### src/rtl/vga_fb_ctrl.sv
// ---------------------------------------------------------------------------
// vga_fb_ctrl
//
// Controller for a 2-bit frame buffer RAM that has one synchronous read port
// and one write port.
//   * Generates 640x480@60 VGA timing from a 25 MHz pixel clock.
//   * Streams display reads from an FB_W x FB_H buffer, each stored pixel
//     shown as a 2x2 block on screen.
//   * Shares the RAM write port between a host writer (req/ack) and a
//     built-in clear/fill sequencer using a registered round-robin grant.
//
// Ports
//   clk_25, reset_n          pixel clock, asynchronous active-low reset
//   h_sync, v_sync           active-low syncs, aligned with pixel_out
//   video_on, pixel_out      visible-area flag and pixel to the DAC
//   frame_start              one-cycle pulse while the counters sit at (0,0)
//   fb_rd_addr, fb_q         display read address / data (one-cycle latency)
//   fb_we, fb_wr_addr, fb_data   registered RAM write port
//   host_req/addr/data/ack   host write handshake
//   clear_start/color/busy   fill sequencer control and status
//
// Host handshake: the host raises host_req with host_addr/host_data stable and
// keeps them stable until host_ack. host_ack is high for exactly one cycle,
// and that is the same cycle in which fb_we carries the host write. A request
// still high during the ack cycle is not eligible, so a host that holds
// host_req continuously gets at most one write every two cycles.
// ---------------------------------------------------------------------------
module vga_fb_ctrl #(
    parameter int FB_W   = 320,
    parameter int FB_H   = 240,
    parameter int ADDR_W = 17,
    parameter int PIX_W  = 2
) (
    input  logic              clk_25,
    input  logic              reset_n,
    output logic              h_sync,
    output logic              v_sync,
    output logic              video_on,
    output logic [PIX_W-1:0]  pixel_out,
    output logic              frame_start,
    output logic [ADDR_W-1:0] fb_rd_addr,
    input  logic [PIX_W-1:0]  fb_q,
    output logic              fb_we,
    output logic [ADDR_W-1:0] fb_wr_addr,
    output logic [PIX_W-1:0]  fb_data,
    input  logic              host_req,
    input  logic [ADDR_W-1:0] host_addr,
    input  logic [PIX_W-1:0]  host_data,
    output logic              host_ack,
    input  logic              clear_start,
    input  logic [PIX_W-1:0]  clear_color,
    output logic              clear_busy
);

    // -----------------------------------------------------------------------
    // Timing constants (640x480@60, 800x525 total)
    // -----------------------------------------------------------------------
    localparam logic [9:0] H_LAST     = 10'd799;
    localparam logic [9:0] H_VIS      = 10'd640;
    localparam logic [9:0] H_SYNC_BEG = 10'd656;
    localparam logic [9:0] H_SYNC_END = 10'd751;
    localparam logic [9:0] V_LAST     = 10'd524;
    localparam logic [9:0] V_VIS      = 10'd480;
    localparam logic [9:0] V_SYNC_BEG = 10'd490;
    localparam logic [9:0] V_SYNC_END = 10'd491;

    // Last odd screen line that still moves the row base onto a new buffer
    // row; past it the base stops so it never walks beyond the buffer.
    localparam logic [9:0]        V_ROW_LAST = 10'(2 * FB_H - 1);
    localparam logic [ADDR_W-1:0] ROW_STEP   = ADDR_W'(FB_W);
    localparam logic [ADDR_W-1:0] FILL_LAST  = ADDR_W'(FB_W * FB_H - 1);

    // -----------------------------------------------------------------------
    // Timing counters and display read address
    // -----------------------------------------------------------------------
    logic [9:0]        h_cnt_q, h_cnt_d;
    logic [9:0]        v_cnt_q, v_cnt_d;
    logic [ADDR_W-1:0] row_base_q, row_base_d;
    logic [ADDR_W-1:0] rd_addr_q, rd_addr_d;
    logic              h_sync_q, h_sync_d;
    logic              v_sync_q, v_sync_d;
    logic              video_on_q, video_on_d;
    logic              frame_start_q, frame_start_d;
    logic              vis_next;

    always_comb begin
        h_cnt_d    = h_cnt_q + 10'd1;
        v_cnt_d    = v_cnt_q;
        row_base_d = row_base_q;

        if (h_cnt_q == H_LAST) begin
            h_cnt_d = 10'd0;
            if (v_cnt_q == V_LAST) begin
                v_cnt_d    = 10'd0;
                row_base_d = '0;
            end else begin
                v_cnt_d = v_cnt_q + 10'd1;
                // Lines come in pairs per buffer row: step the base when
                // leaving an odd line.
                if (v_cnt_q[0] && (v_cnt_q < V_ROW_LAST)) begin
                    row_base_d = row_base_q + ROW_STEP;
                end
            end
        end

        // The read address is registered together with the counters, so it
        // is computed from their next values and always matches h_cnt/v_cnt.
        vis_next  = (h_cnt_d < H_VIS) && (v_cnt_d < V_VIS);
        rd_addr_d = vis_next ? (row_base_d + ADDR_W'(h_cnt_d[9:1])) : '0;

        // Syncs and video_on describe the current counter state but appear
        // one cycle later, in step with fb_q coming back from the RAM.
        h_sync_d   = ~((h_cnt_q >= H_SYNC_BEG) && (h_cnt_q <= H_SYNC_END));
        v_sync_d   = ~((v_cnt_q >= V_SYNC_BEG) && (v_cnt_q <= V_SYNC_END));
        video_on_d = (h_cnt_q < H_VIS) && (v_cnt_q < V_VIS);

        // High exactly while the counters themselves are at (0,0).
        frame_start_d = (h_cnt_d == 10'd0) && (v_cnt_d == 10'd0);
    end

    always_ff @(posedge clk_25 or negedge reset_n) begin
        if (!reset_n) begin
            h_cnt_q       <= 10'd0;
            v_cnt_q       <= 10'd0;
            row_base_q    <= '0;
            rd_addr_q     <= '0;
            h_sync_q      <= 1'b1;
            v_sync_q      <= 1'b1;
            video_on_q    <= 1'b0;
            frame_start_q <= 1'b0;
        end else begin
            h_cnt_q       <= h_cnt_d;
            v_cnt_q       <= v_cnt_d;
            row_base_q    <= row_base_d;
            rd_addr_q     <= rd_addr_d;
            h_sync_q      <= h_sync_d;
            v_sync_q      <= v_sync_d;
            video_on_q    <= video_on_d;
            frame_start_q <= frame_start_d;
        end
    end

    // -----------------------------------------------------------------------
    // Fill sequencer and write-port arbiter
    // -----------------------------------------------------------------------
    typedef enum logic {
        FILL_IDLE = 1'b0,
        FILL_RUN  = 1'b1
    } fill_state_e;

    fill_state_e       fill_state_q, fill_state_d;
    logic [ADDR_W-1:0] fill_addr_q, fill_addr_d;
    logic [PIX_W-1:0]  fill_color_q, fill_color_d;

    logic              we_q, we_d;
    logic [ADDR_W-1:0] wr_addr_q, wr_addr_d;
    logic [PIX_W-1:0]  wr_data_q, wr_data_d;
    logic              ack_q, ack_d;
    logic              last_host_q, last_host_d;   // 1: host was granted last

    logic host_elig;
    logic clr_elig;
    logic grant_host;
    logic grant_clr;

    always_comb begin
        // The host is blocked in its ack cycle, so a held request cannot
        // take two back-to-back slots.
        host_elig = host_req & ~ack_q;
        clr_elig  = (fill_state_q == FILL_RUN);

        // On a tie the requester that was not served last wins.
        grant_host = host_elig & (~clr_elig | ~last_host_q);
        grant_clr  = clr_elig & ~grant_host;

        fill_state_d = fill_state_q;
        fill_addr_d  = fill_addr_q;
        fill_color_d = fill_color_q;

        case (fill_state_q)
            FILL_IDLE: begin
                if (clear_start) begin
                    fill_color_d = clear_color;
                    fill_addr_d  = '0;
                    fill_state_d = FILL_RUN;
                end
            end
            FILL_RUN: begin
                // clear_start is ignored here; only a granted slot advances.
                if (grant_clr) begin
                    if (fill_addr_q == FILL_LAST) begin
                        fill_state_d = FILL_IDLE;
                    end else begin
                        fill_addr_d = fill_addr_q + 1'b1;
                    end
                end
            end
            default: fill_state_d = FILL_IDLE;
        endcase

        // Write port: address and data hold when nobody is granted.
        we_d        = grant_host | grant_clr;
        ack_d       = grant_host;
        wr_addr_d   = wr_addr_q;
        wr_data_d   = wr_data_q;
        last_host_d = last_host_q;
        if (grant_host) begin
            wr_addr_d   = host_addr;
            wr_data_d   = host_data;
            last_host_d = 1'b1;
        end else if (grant_clr) begin
            wr_addr_d   = fill_addr_q;
            wr_data_d   = fill_color_q;
            last_host_d = 1'b0;
        end
    end

    always_ff @(posedge clk_25 or negedge reset_n) begin
        if (!reset_n) begin
            fill_state_q <= FILL_IDLE;
            fill_addr_q  <= '0;
            fill_color_q <= '0;
            we_q         <= 1'b0;
            wr_addr_q    <= '0;
            wr_data_q    <= '0;
            ack_q        <= 1'b0;
            last_host_q  <= 1'b0;
        end else begin
            fill_state_q <= fill_state_d;
            fill_addr_q  <= fill_addr_d;
            fill_color_q <= fill_color_d;
            we_q         <= we_d;
            wr_addr_q    <= wr_addr_d;
            wr_data_q    <= wr_data_d;
            ack_q        <= ack_d;
            last_host_q  <= last_host_d;
        end
    end

    // -----------------------------------------------------------------------
    // Outputs
    // -----------------------------------------------------------------------
    assign h_sync      = h_sync_q;
    assign v_sync      = v_sync_q;
    assign video_on    = video_on_q;
    assign frame_start = frame_start_q;
    assign fb_rd_addr  = rd_addr_q;
    // fb_q is already a registered RAM output; the delayed video_on gates it.
    assign pixel_out   = video_on_q ? fb_q : '0;

    assign fb_we       = we_q;
    assign fb_wr_addr  = wr_addr_q;
    assign fb_data     = wr_data_q;
    assign host_ack    = ack_q;
    // The fill FSM state is directly visible as clear_busy.
    assign clear_busy  = (fill_state_q == FILL_RUN);

endmodule

### config.mk
export PLATFORM = ihp-sg13g2
export DESIGN_NAME = vga_fb_ctrl
export DESIGN_NICKNAME = d
export VERILOG_FILES = /design/src/rtl/vga_fb_ctrl.sv
export SDC_FILE = /design/constraint.sdc
export NUM_CORES = 1
export LEC_CHECK = 0
export BUFFER_PORTS_ARGS = -buffer_cell sg13g2_buf_2
export CAP_MARGIN = 20
export CORE_ASPECT_RATIO = 2
export CORE_MARGIN = 25
export CORE_UTILIZATION = 58
export CTS_CLUSTER_DIAMETER = 30
export DETAILED_ROUTE_END_ITERATION = 8
export PLACE_DENSITY = 0.82
export SYNTH_ARGS = -nofsm -noshare
export SYNTH_HDL_FRONTEND = slang
export SYNTH_SLANG_ARGS = --single-unit
### constraint.sdc
create_clock -name clk_25 -period 2.54 [get_ports clk_25]
set_input_delay 0.381 -clock clk_25 [delete_from_list [all_inputs] [get_ports clk_25]]
set_output_delay 0.381 -clock clk_25 [all_outputs]
set_load 0.01 [all_outputs]
After elaboration in Yosys (flattened, before gate mapping)
Index checks and enable logic that the tools add are counted.

word-level totals
  bits in read-only memories = 0
  bits in registers = 100
  input port bits = 27
  bits in latches = 0
  output and inout port bits = 45
  word-level logic and storage cells = 80
  RAM bits = 0
  memories = 0

cells by class
  $lt $le $gt $ge = 9
  shift operators = 0
  reduce and logical (&&, ||, !) cells = 11
  mux-type cells = 22
  eq/ne operators = 6
  bitwise logic cells = 11
  $add $sub $neg = 5
  div/mod/pow operators = 0
  multipliers = 0

operators with widths
  cell                   number
  $mux 17                9
  $pmux 17 s2            1
  $lt 10x9->1 const B    3
  $mux 10                3
  $add 10x1->10 const B  2
  $eq 10x10->1 const B   2
  $logic_not 10->1       2
  $lt 10x10->1 const B   2
  $add 17x1->17 const B  1
  $add 17x9->17          1
  $add 17x9->17 const B  1
  $eq 17x17->1 const B   1
  $ge 10x10->1 const B   1
  $ge 10x9->1 const B    1
  $le 10x10->1 const B   1
  $le 10x9->1 const B    1
  $logic_and 1x1->1      6
  $mux 2                 3
  $not 1->1              6
  $mux 1                 5
  $ne 2x2->1 const B     2
  $and 1x1->1            3
  $reduce_and 3->1       1
  $ne 2x1->1 const B     1
  other kinds (4)        5

Depth between registers and ports, before layout
Gate-level depths: netlist (run 1).

  depth in word-level cells = 7
  gate-level depth with buffers = 15

Worst setup path after synthesis (run 1)
OpenSTA, ideal clock, no wires.

  path kind = input port to flip-flop
  start point = input host_req
  end point = register fill_addr_q[14]
  buffers on the path = 3
  slack = 655 ps
  library setup time = 122 ps
  arrival = 1762 ps
  stages on the path = 13
  cell sequence = nand2b_1 -> a21o_1 -> buf_1 -> nand2_1 -> o21ai_1 -> and4_1 -> buf_1 -> and4_1 -> and2_1 -> buf_1 -> nand3_1 -> xor2_1 -> nor2_1

between the ends
  cells in the longest elaborated chain, start to end = 6

RTL lines
  what                               RTL line  text
  from (decl)                        46        input logic host_req,
  $and 1x1->1                        169       host_elig = host_req & ~ack_q;
  $and 1x1->1                        173       grant_host = host_elig & (~clr_elig | ~last_host_q);
  $not 1->1                          174       grant_clr = clr_elig & ~grant_host;
  $and 1x1->1                        174
  $ne 2x1->1 (no source line)        --
  $reduce_and 3->1 (no source line)  --
  to (signal assigned)               230       fill_addr_q <= fill_addr_d;
  to (decl)                          152       logic [ADDR_W-1:0] fill_addr_q, fill_addr_d;

Every way passes these cells.
A chain may end at the register's enable or synchronous reset.

Worst setup path after layout (run 1)
  start point = register h_cnt_q[0]
  end point = register rd_addr_q[15] (netlist: fb_rd_addr[15])

between the ends
  cells in the longest elaborated chain, start to end = 5
  elaborated cells on any way between the ends = 10
  classes of those cells = add/sub (2); order compare (2); eq/ne (1); mux (4); reduce/logical (1)

RTL lines
  what                                                                   RTL line  text
  from (decl)                                                            76        logic [9:0] h_cnt_q, h_cnt_d;
  from (signal assigned)                                                 132       h_cnt_q <= h_cnt_d;
  $add 10x1->10 or $eq 10x10->1 (tied branches)                          87, 91
  $mux 10 (*)                                                            91        if (h_cnt_q == H_LAST) begin
  via h_cnt_d[1]                                                         76
  parallel branches: the longest is 2 deep, another holds $add 17x9->17  --
  $mux 17 (*)                                                            109       rd_addr_d = vis_next ? (row_base_d + ADDR_W'(h_cnt_d[9:1])) : '0;
  via rd_addr_d[15]                                                      79        logic [ADDR_W-1:0] rd_addr_q, rd_addr_d;
  to (signal assigned)                                                   135       rd_addr_q <= rd_addr_d;
  to (decl)                                                              79

Mark *: on every way through the listed nets, which the timed path passes.

==> results of run 1 <==
==> final cells by class <==
type,instances,area share [%]
flip-flops and latches,100,44.1
repair buffers,120,9.04
clock inverters,12,0.587
inverters,28,1.39
clock buffers,17,6.74
multi-input cells,419,38.2
==> sequential cells by signal, indices dropped and copies added, names as in the netlist <==
| name | flops |
|---|---|
| fb_rd_addr | 17 |
| fb_wr_addr | 17 |
| fill_addr_q | 17 |
| row_base_q | 17 |
| h_cnt_q | 10 |
| v_cnt_q | 10 |
| fb_data | 2 |
| fill_color_q | 2 |
| clear_busy | 1 |
| fb_we | 1 |
| frame_start | 1 |
| h_sync | 1 |
| host_ack | 1 |
| last_host_q | 1 |
| v_sync | 1 |
| video_on | 1 |
==> power by group through the flow <==
stage	combinational (mW)	sequential (mW)	clock (mW)
finish	0.263	2.33	1.43
global route	0.294	2.34	1.50
CTS	0.269	2.33	1.45
detailed placement	0.265	2.35	0
global placement	0.256	2.34	0
floorplan	0.137	2.35	0
==> synthesized netlist by cell type <==
cell type  instances  share of area [%]
and2_1            22                2.0
nor2_1            52                3.8
or3_2              2               0.29
xor2_1            23                3.4
nand4_1           15                1.7
buf_1             33                2.4
xnor2_1           26                3.8
buf_16             1               0.46
a21o_1             7               0.90
a221oi_1           7                1.0
mux2_1            10                1.8
nand2_2            2               0.22
o21ai_1           23                2.1
nand2_1           72                5.3
nand2b_1           8               0.74
buf_4              8                1.2
inv_2              1              0.074
nand3_1           56                5.2
and3_1             5               0.65
nor3_1            11                1.0
dfrbpq_1         100                 50
nor3_2             2               0.33
buf_2              3               0.28
buf_8              5                1.2
nor4_2             1               0.22
nand3b_1           8                1.0
a22oi_1            4               0.44
a21oi_2            2               0.29
or2_1              2               0.18
or3_1             11                1.4
and4_1            10                1.5
nor2b_1            8               0.74
a21oi_1           20                1.8
and3_2             1               0.13
nor2_2             3               0.33
nor4_1             6               0.66
inv_1             27                1.5
==> worst max-delay path, stage by stage, from the launching register on <==
cell and delay, ps:
dfrbpq_1 250, buf_1 130, xor2_1 170, nand2_2 110, a221oi_1 310, nor3_2 120, o21ai_1 210, nand4_1 230
a221oi_1 210, nor3_2 90, buf_1 150, or3_1 170, a21oi_1 80
==> metrics by stage <==
step,hold WS (ps),setup WS (ps)
4_1_cts,253,175
2_1_floorplan,269,655
5_1_grt,254,8.58
6_report,277,166
3_3_place_gp,279,334
3_5_place_dp,286,225
==> logic make-up (layout without fill, tap and decap cells) <==
logic type / count (synthesis) / after routing / share of synthesized area (%)
and+or+nand+nor: 297 / 297 / 27.4
DFF: 100 / 100 / 49.8
buffers and inverters: 78 / 177 / 7.11
AOI/OAI and AO/OA: 63 / 63 / 6.63
xor gates and xnor gates: 49 / 49 / 7.22
muxes: 10 / 10 / 1.84
==> how the worst max path moves through the flow <==
stage / start / to / slack (ps)
after floorplan: host_req / fill_addr_q[14] / 660
after global placement: h_cnt_q[3] / fb_rd_addr[16] / 330
after detailed placement: h_cnt_q[0] / fb_rd_addr[15] / 230
after CTS: h_cnt_q[2] / fb_rd_addr[15] / 180
after global routing: h_cnt_q[0] / fb_rd_addr[15] / 9
final: h_cnt_q[0] / fb_rd_addr[15] / 170
==> routing by layer <==
metal	up-vias	wire length, µm	GRT usage, %
Metal1	2277	-	-
Metal2	2169	11100	23.9
Metal3	201	7000	9.66
Metal4	3	1340	0.333
Metal5	-	6	0
==> timing repair <==
action	4_1_cts	5_1_grt
gates resized for setup	0	0
setup endpoints to repair	0	3
setup buffers	0	6
==> flow_metrics.py, run 1 <==
metrics = {
    "timing": {
        "timing.setup.tns_ps": 0,
        "fin_crit_sh_pct": 93.5,
        "setup_viol": 0,
        "rsz0062_at_grt": "false",
        "drv_fanout": 1,
        "slew_headroom_pct": 80.4,
        "final_hold_viol_count": 0,
        "drv_slew": 0,
        "finalCriticalPeriod_ps": 2370,
        "worstMarginPinSlew_ps": 491,
        "finClkSkew_ps": 5.26,
        "fmax_mhz": 421,
    },
    "run_status": {
        "status": "finished, violations left",
        "violations": "max-fanout violations",
    },
    "hold_path": {
        "hold_path.class": "primary input to flop",
        "whs_endpoint": "fb_wr_addr[9]",
        "hold_depth": 3,
        "min_from": "host_addr[9]",
    },
    "power": {
        "p_total_mw": 4.02,
        "seqPwrFrac_pct": 58.0,
        "sw_frac_of_total_pct": 16.6,
        "pwr-share-clk_pct": 35.5,
        "leakage_nw": 417,
        "p_per_area_nw_per_um2": 362,
        "vdd_drop_max_v": 0.00277,
        "p_int_mw": 3.35,
        "power.share.combinational_pct": 6.5,
        "p_switching_mw": 0.668,
    },
    "yosys": {
        "ys_seq_area_share_pct": 49.8,
        "yosysUniqueCellTypes": 37,
        "synthCells": 597,
        "synth_nets": 624,
        "syn_area_um2": 9840,
        "avgSynthCellArea_um2": 16.5,
        "synth_warnings": 1,
        "ys_ff_latch": 100,
    },
    "final_layout": {
        "regArea_um2": 4900,
        "stdcell_count": 696,
        "multiInputGateArea_um2": 4250,
        "drive_gt1_share_pct": 15.1,
        "final_common_cell": "dfrbpq_1",
        "syn2layout_area_growth_pct": 12.9,
        "fin_nets": 713,
        "final_cell_mix": "dfrbpq_1, buf_2, nand2_1",
        "final_area_um2": 11100,
        "fin_util_pct": 66.8,
        "filler_cell_count": 780,
        "antenna_cells": 0,
    },
    "floorplanning": {
        "initial_core_util_pct": 59.2,
        "die_area_um2": 33300,
        "nWellTaps": 0,
        "core_area_um2": 16600,
        "std_cell_rows": 48,
        "ios": 72,
        "fp.dieH_um": 234,
        "chipWidth_um": 142,
    },
    "place": {
        "port_buffers": 71,
        "dp.final_hpwl_um": 15300,
        "finalWeightedCongestion": 0.570,
        "postPlaceCellArea_um2": 10300,
        "dp.cells": 661,
    },
    "detailed_routing": {
        "num_vias": 4650,
        "antenna_left": 0,
        "routed_wl_um": 19400,
        "drc": 0,
        "drt_pre_antenna_iters": 5,
        "routed_via_density": 6.68,
        "drt-wirelength-per-cell_um": 27.9,
        "first_iter_violations": 305,
    },
    "clock_tree": {
        "cts_tree": "done",
        "holdBufCountCts": 0,
        "clk_pin_slew_worst_paths_ps": 30,
        "clockBufferDepth": 2,
        "cts.sinks": 100,
        "clk_latency_ps": 300,
        "root_buffer": "buf_8",
        "cts_max_level": 4,
        "cts_buffers": 17,
    },
    "global_routing": {
        "grt_pass1_wl_um": 29600,
        "grt_max_degree": 17,
        "grt_pass1_vias": 4251,
        "grt.total_usage_pct": 8.05,
        "antenna_found_initial": 0,
        "grt_overflow": 0,
    },
    "worst_setup_path": {
        "rr_worst_depth": 12,
        "crit_path_end_kind": "flop",
        "ff2ff_setup_slack_ps": 170,
        "arrival_ps": 2540,
        "critPathKind": "flop to flop",
        "critical_path.startpoint_type": "flop",
        "regToRegStartpoint": "h_cnt_q[0]",
        "cp.required_ps": 2700,
        "r2r_end": "fb_rd_addr[15]",
        "path_max_fanout": 8,
    },
    "job": {
        "drv_cap": 0,
    },
}
(Power assumes the default switching activity.)
==> run 2: changes to the inputs <==
--- a/config.mk
+++ b/config.mk
@@ -5,13 +5,13 @@
 export SDC_FILE = /design/constraint.sdc
 export NUM_CORES = 1
 export LEC_CHECK = 0
-export BUFFER_PORTS_ARGS = -buffer_cell sg13g2_buf_2
 export CAP_MARGIN = 20
 export CORE_ASPECT_RATIO = 2
 export CORE_MARGIN = 25
-export CORE_UTILIZATION = 58
+export CORE_UTILIZATION = 63
 export CTS_CLUSTER_DIAMETER = 30
 export DETAILED_ROUTE_END_ITERATION = 8
+export DONT_BUFFER_PORTS = 1
 export PLACE_DENSITY = 0.82
 export SYNTH_ARGS = -nofsm -noshare
 export SYNTH_HDL_FRONTEND = slang
==> flow_metrics.py, run 2 (same netlist as run 1, synthesis figures left out) <==
metrics = {
    "timing": {
        "drv_slew": 0,
        "setup_viol": 0,
        "finalCriticalPeriod_ps": 2350,
        "slew_headroom_pct": 80.6,
        "fin_crit_sh_pct": 92.7,
        "timing.setup.tns_ps": 0,
        "final_hold_viol_count": 0,
        "finClkSkew_ps": 5.74,
        "fmax_mhz": 425,
        "worstMarginPinSlew_ps": 486,
        "rsz0062_at_grt": "false",
        "drv_fanout": 1,
    },
    "final_layout": {
        "drive_gt1_share_pct": 5.29,
        "final_area_um2": 10300,
        "regArea_um2": 4900,
        "multiInputGateArea_um2": 4250,
        "final_cell_mix": "dfrbpq_1, nand2_1, nand3_1",
        "fin_nets": 622,
        "syn2layout_area_growth_pct": 4.94,
        "filler_cell_count": 702,
        "antenna_cells": 0,
        "final_common_cell": "dfrbpq_1",
    },
    "clock_tree": {
        "root_buffer": "buf_8",
        "holdBufCountCts": 0,
        "clk_pin_slew_worst_paths_ps": 30,
        "clk_latency_ps": 300,
        "cts_max_level": 4,
        "cts_buffers": 17,
        "clockBufferDepth": 2,
        "postCtsSetupRepairBufs": 0,
        "cts.sinks": 100,
        "cts_tree": "done",
        "cts_resized": 0,
    },
    "worst_setup_path": {
        "worstPathCellList": "buf_1 > nand2_2 > nor2_2 > nand4_1 > buf_1 > buf_1 > or3_1 > a21oi_1 > nand3_1 > a221oi_1 > nor3_2 > buf_1 > or3_1 > a21oi_1",
        "regToRegStartpoint": "h_cnt_q[0]",
        "cp_top_family": "simple AND/OR/NAND/NOR gates",
        "cp_num_buf_inv": 4,
        "path_max_fanout": 8,
        "critical_path.startpoint_type": "flop",
        "crit_start": "h_cnt_q[0]",
        "arrival_ps": 2520,
        "ff2ff_setup_slack_ps": 190,
        "slowest_stage": "dfrbpq_1",
        "r2r_end": "fb_rd_addr[16]",
        "crit_top_cell": "buf_1",
        "crit_path_end_kind": "flop",
        "crit_path_max_incr_delay_ps": 220,
        "critPathKind": "flop to flop",
        "crit_cells": 14,
        "rr_worst_depth": 14,
        "cp.required_ps": 2710,
        "setup.worst_path.end": "fb_rd_addr[16]",
    },
    "global_routing": {
        "grt.total_usage_pct": 7.66,
        "grt_overflow": 0,
        "antenna_found_initial": 0,
        "grt_pass1_vias": 3937,
        "grt_pass1_wl_um": 27100,
        "grt_max_degree": 101,
    },
    "detailed_routing": {
        "routed_via_density": 7.06,
        "antenna_left": 0,
        "first_iter_violations": 334,
        "num_vias": 4270,
        "drc": 0,
        "drt-wirelength-per-cell_um": 28.8,
        "drt_pre_antenna_iters": 5,
        "routed_wl_um": 17400,
    },
    "floorplanning": {
        "ios": 72,
        "chipWidth_um": 138,
        "core_area_um2": 15300,
        "std_cell_rows": 46,
        "fp.dieH_um": 227,
        "nWellTaps": 0,
        "initial_core_util_pct": 64.5,
        "die_area_um2": 31400,
    },
    "power": {
        "p_int_mw": 3.31,
        "leakage_nw": 375,
        "pwr-share-clk_pct": 36.1,
        "sw_frac_of_total_pct": 16.0,
        "p_total_mw": 3.94,
        "seqPwrFrac_pct": 59.9,
        "p_switching_mw": 0.630,
        "power.share.combinational_pct": 4.0,
        "p_per_area_nw_per_um2": 381,
        "vdd_drop_max_v": 0.00302,
    },
    "place": {
        "dp.final_hpwl_um": 13200,
        "postPlaceCellArea_um2": 9470,
        "port_buffers": 0,
        "finalWeightedCongestion": 0.564,
    },
    "run_status": {
        "violations": "max-fanout violations",
        "status": "finished, violations left",
    },
    "job": {
        "drv_cap": 0,
    },
    "hold_path": {
        "hold_path.class": "primary input to async pin",
    },
}
[run 2: changes by cell type in the layout (fill, tap and decap cells not counted)]
| cell | delta |
|---|---|
| buf_4 | +1 |
| buf_2 | -74 |
| buf_1 | -18 |
[run 2: per-stage QoR]
stage	setup WS [ps]	instances	hold WS (ps)	util, %
after floorplan	655	597	269	-
after global placement	349	571	282	62.0
after detailed placement	224	571	286	62.0
after CTS	194	600	191	67.4
after global routing	14.1	605	177	67.6
final	187	605	192	67.6
[run 2: worst min-delay path by stage]
| stage | to | slack, ps | depth (start not counted) |
|---|---|---|---|
| finish | fb_rd_addr[8] | 190 | 0 |
| global route | fb_wr_addr[12] | 180 | 2 |
| CTS | fb_wr_addr[15] | 190 | 2 |
| detailed placement | last_host_q | 290 | 2 |
| global placement | v_cnt_q[8] | 280 | 1 |
| floorplan | last_host_q | 270 | 2 |
[run 2: metal layers]
metal	track usage, %	vias to the layer above	wire length (µm)
Metal1	-	2092	-
Metal2	22.2	1998	9880
Metal3	9.66	176	6450
Metal4	0.319	4	1080
Metal5	0	-	4
[run 2: cell type report]
type | instances | share of cell area (%)
multi-input combinational | 419 | 41.1
clock inverter | 12 | 0.632
clock buffer | 17 | 7.25
inverter | 28 | 1.49
timing repair buffer | 29 | 2.11
sequential | 100 | 47.4
[run 2: power groups by stage]
stage                     clock [mW]  combinational [mW]  sequential, mW
after floorplan                    0               0.137            2.35
final                           1.42               0.158            2.36
after CTS                       1.44               0.158            2.36
after global routing            1.50               0.179            2.37
after detailed placement           0               0.157            2.38
after global placement             0               0.147            2.37
[run 2: worst register-to-register path: stages, from the launching register on]
cell,delay (ps)
dfrbpq_1,220
buf_1,150
nand2_2,110
nor2_2,160
nand4_1,110
buf_1,150
buf_1,170
or3_1,170
a21oi_1,140
nand3_1,180
a221oi_1,170
nor3_2,120
buf_1,130
or3_1,160
a21oi_1,70
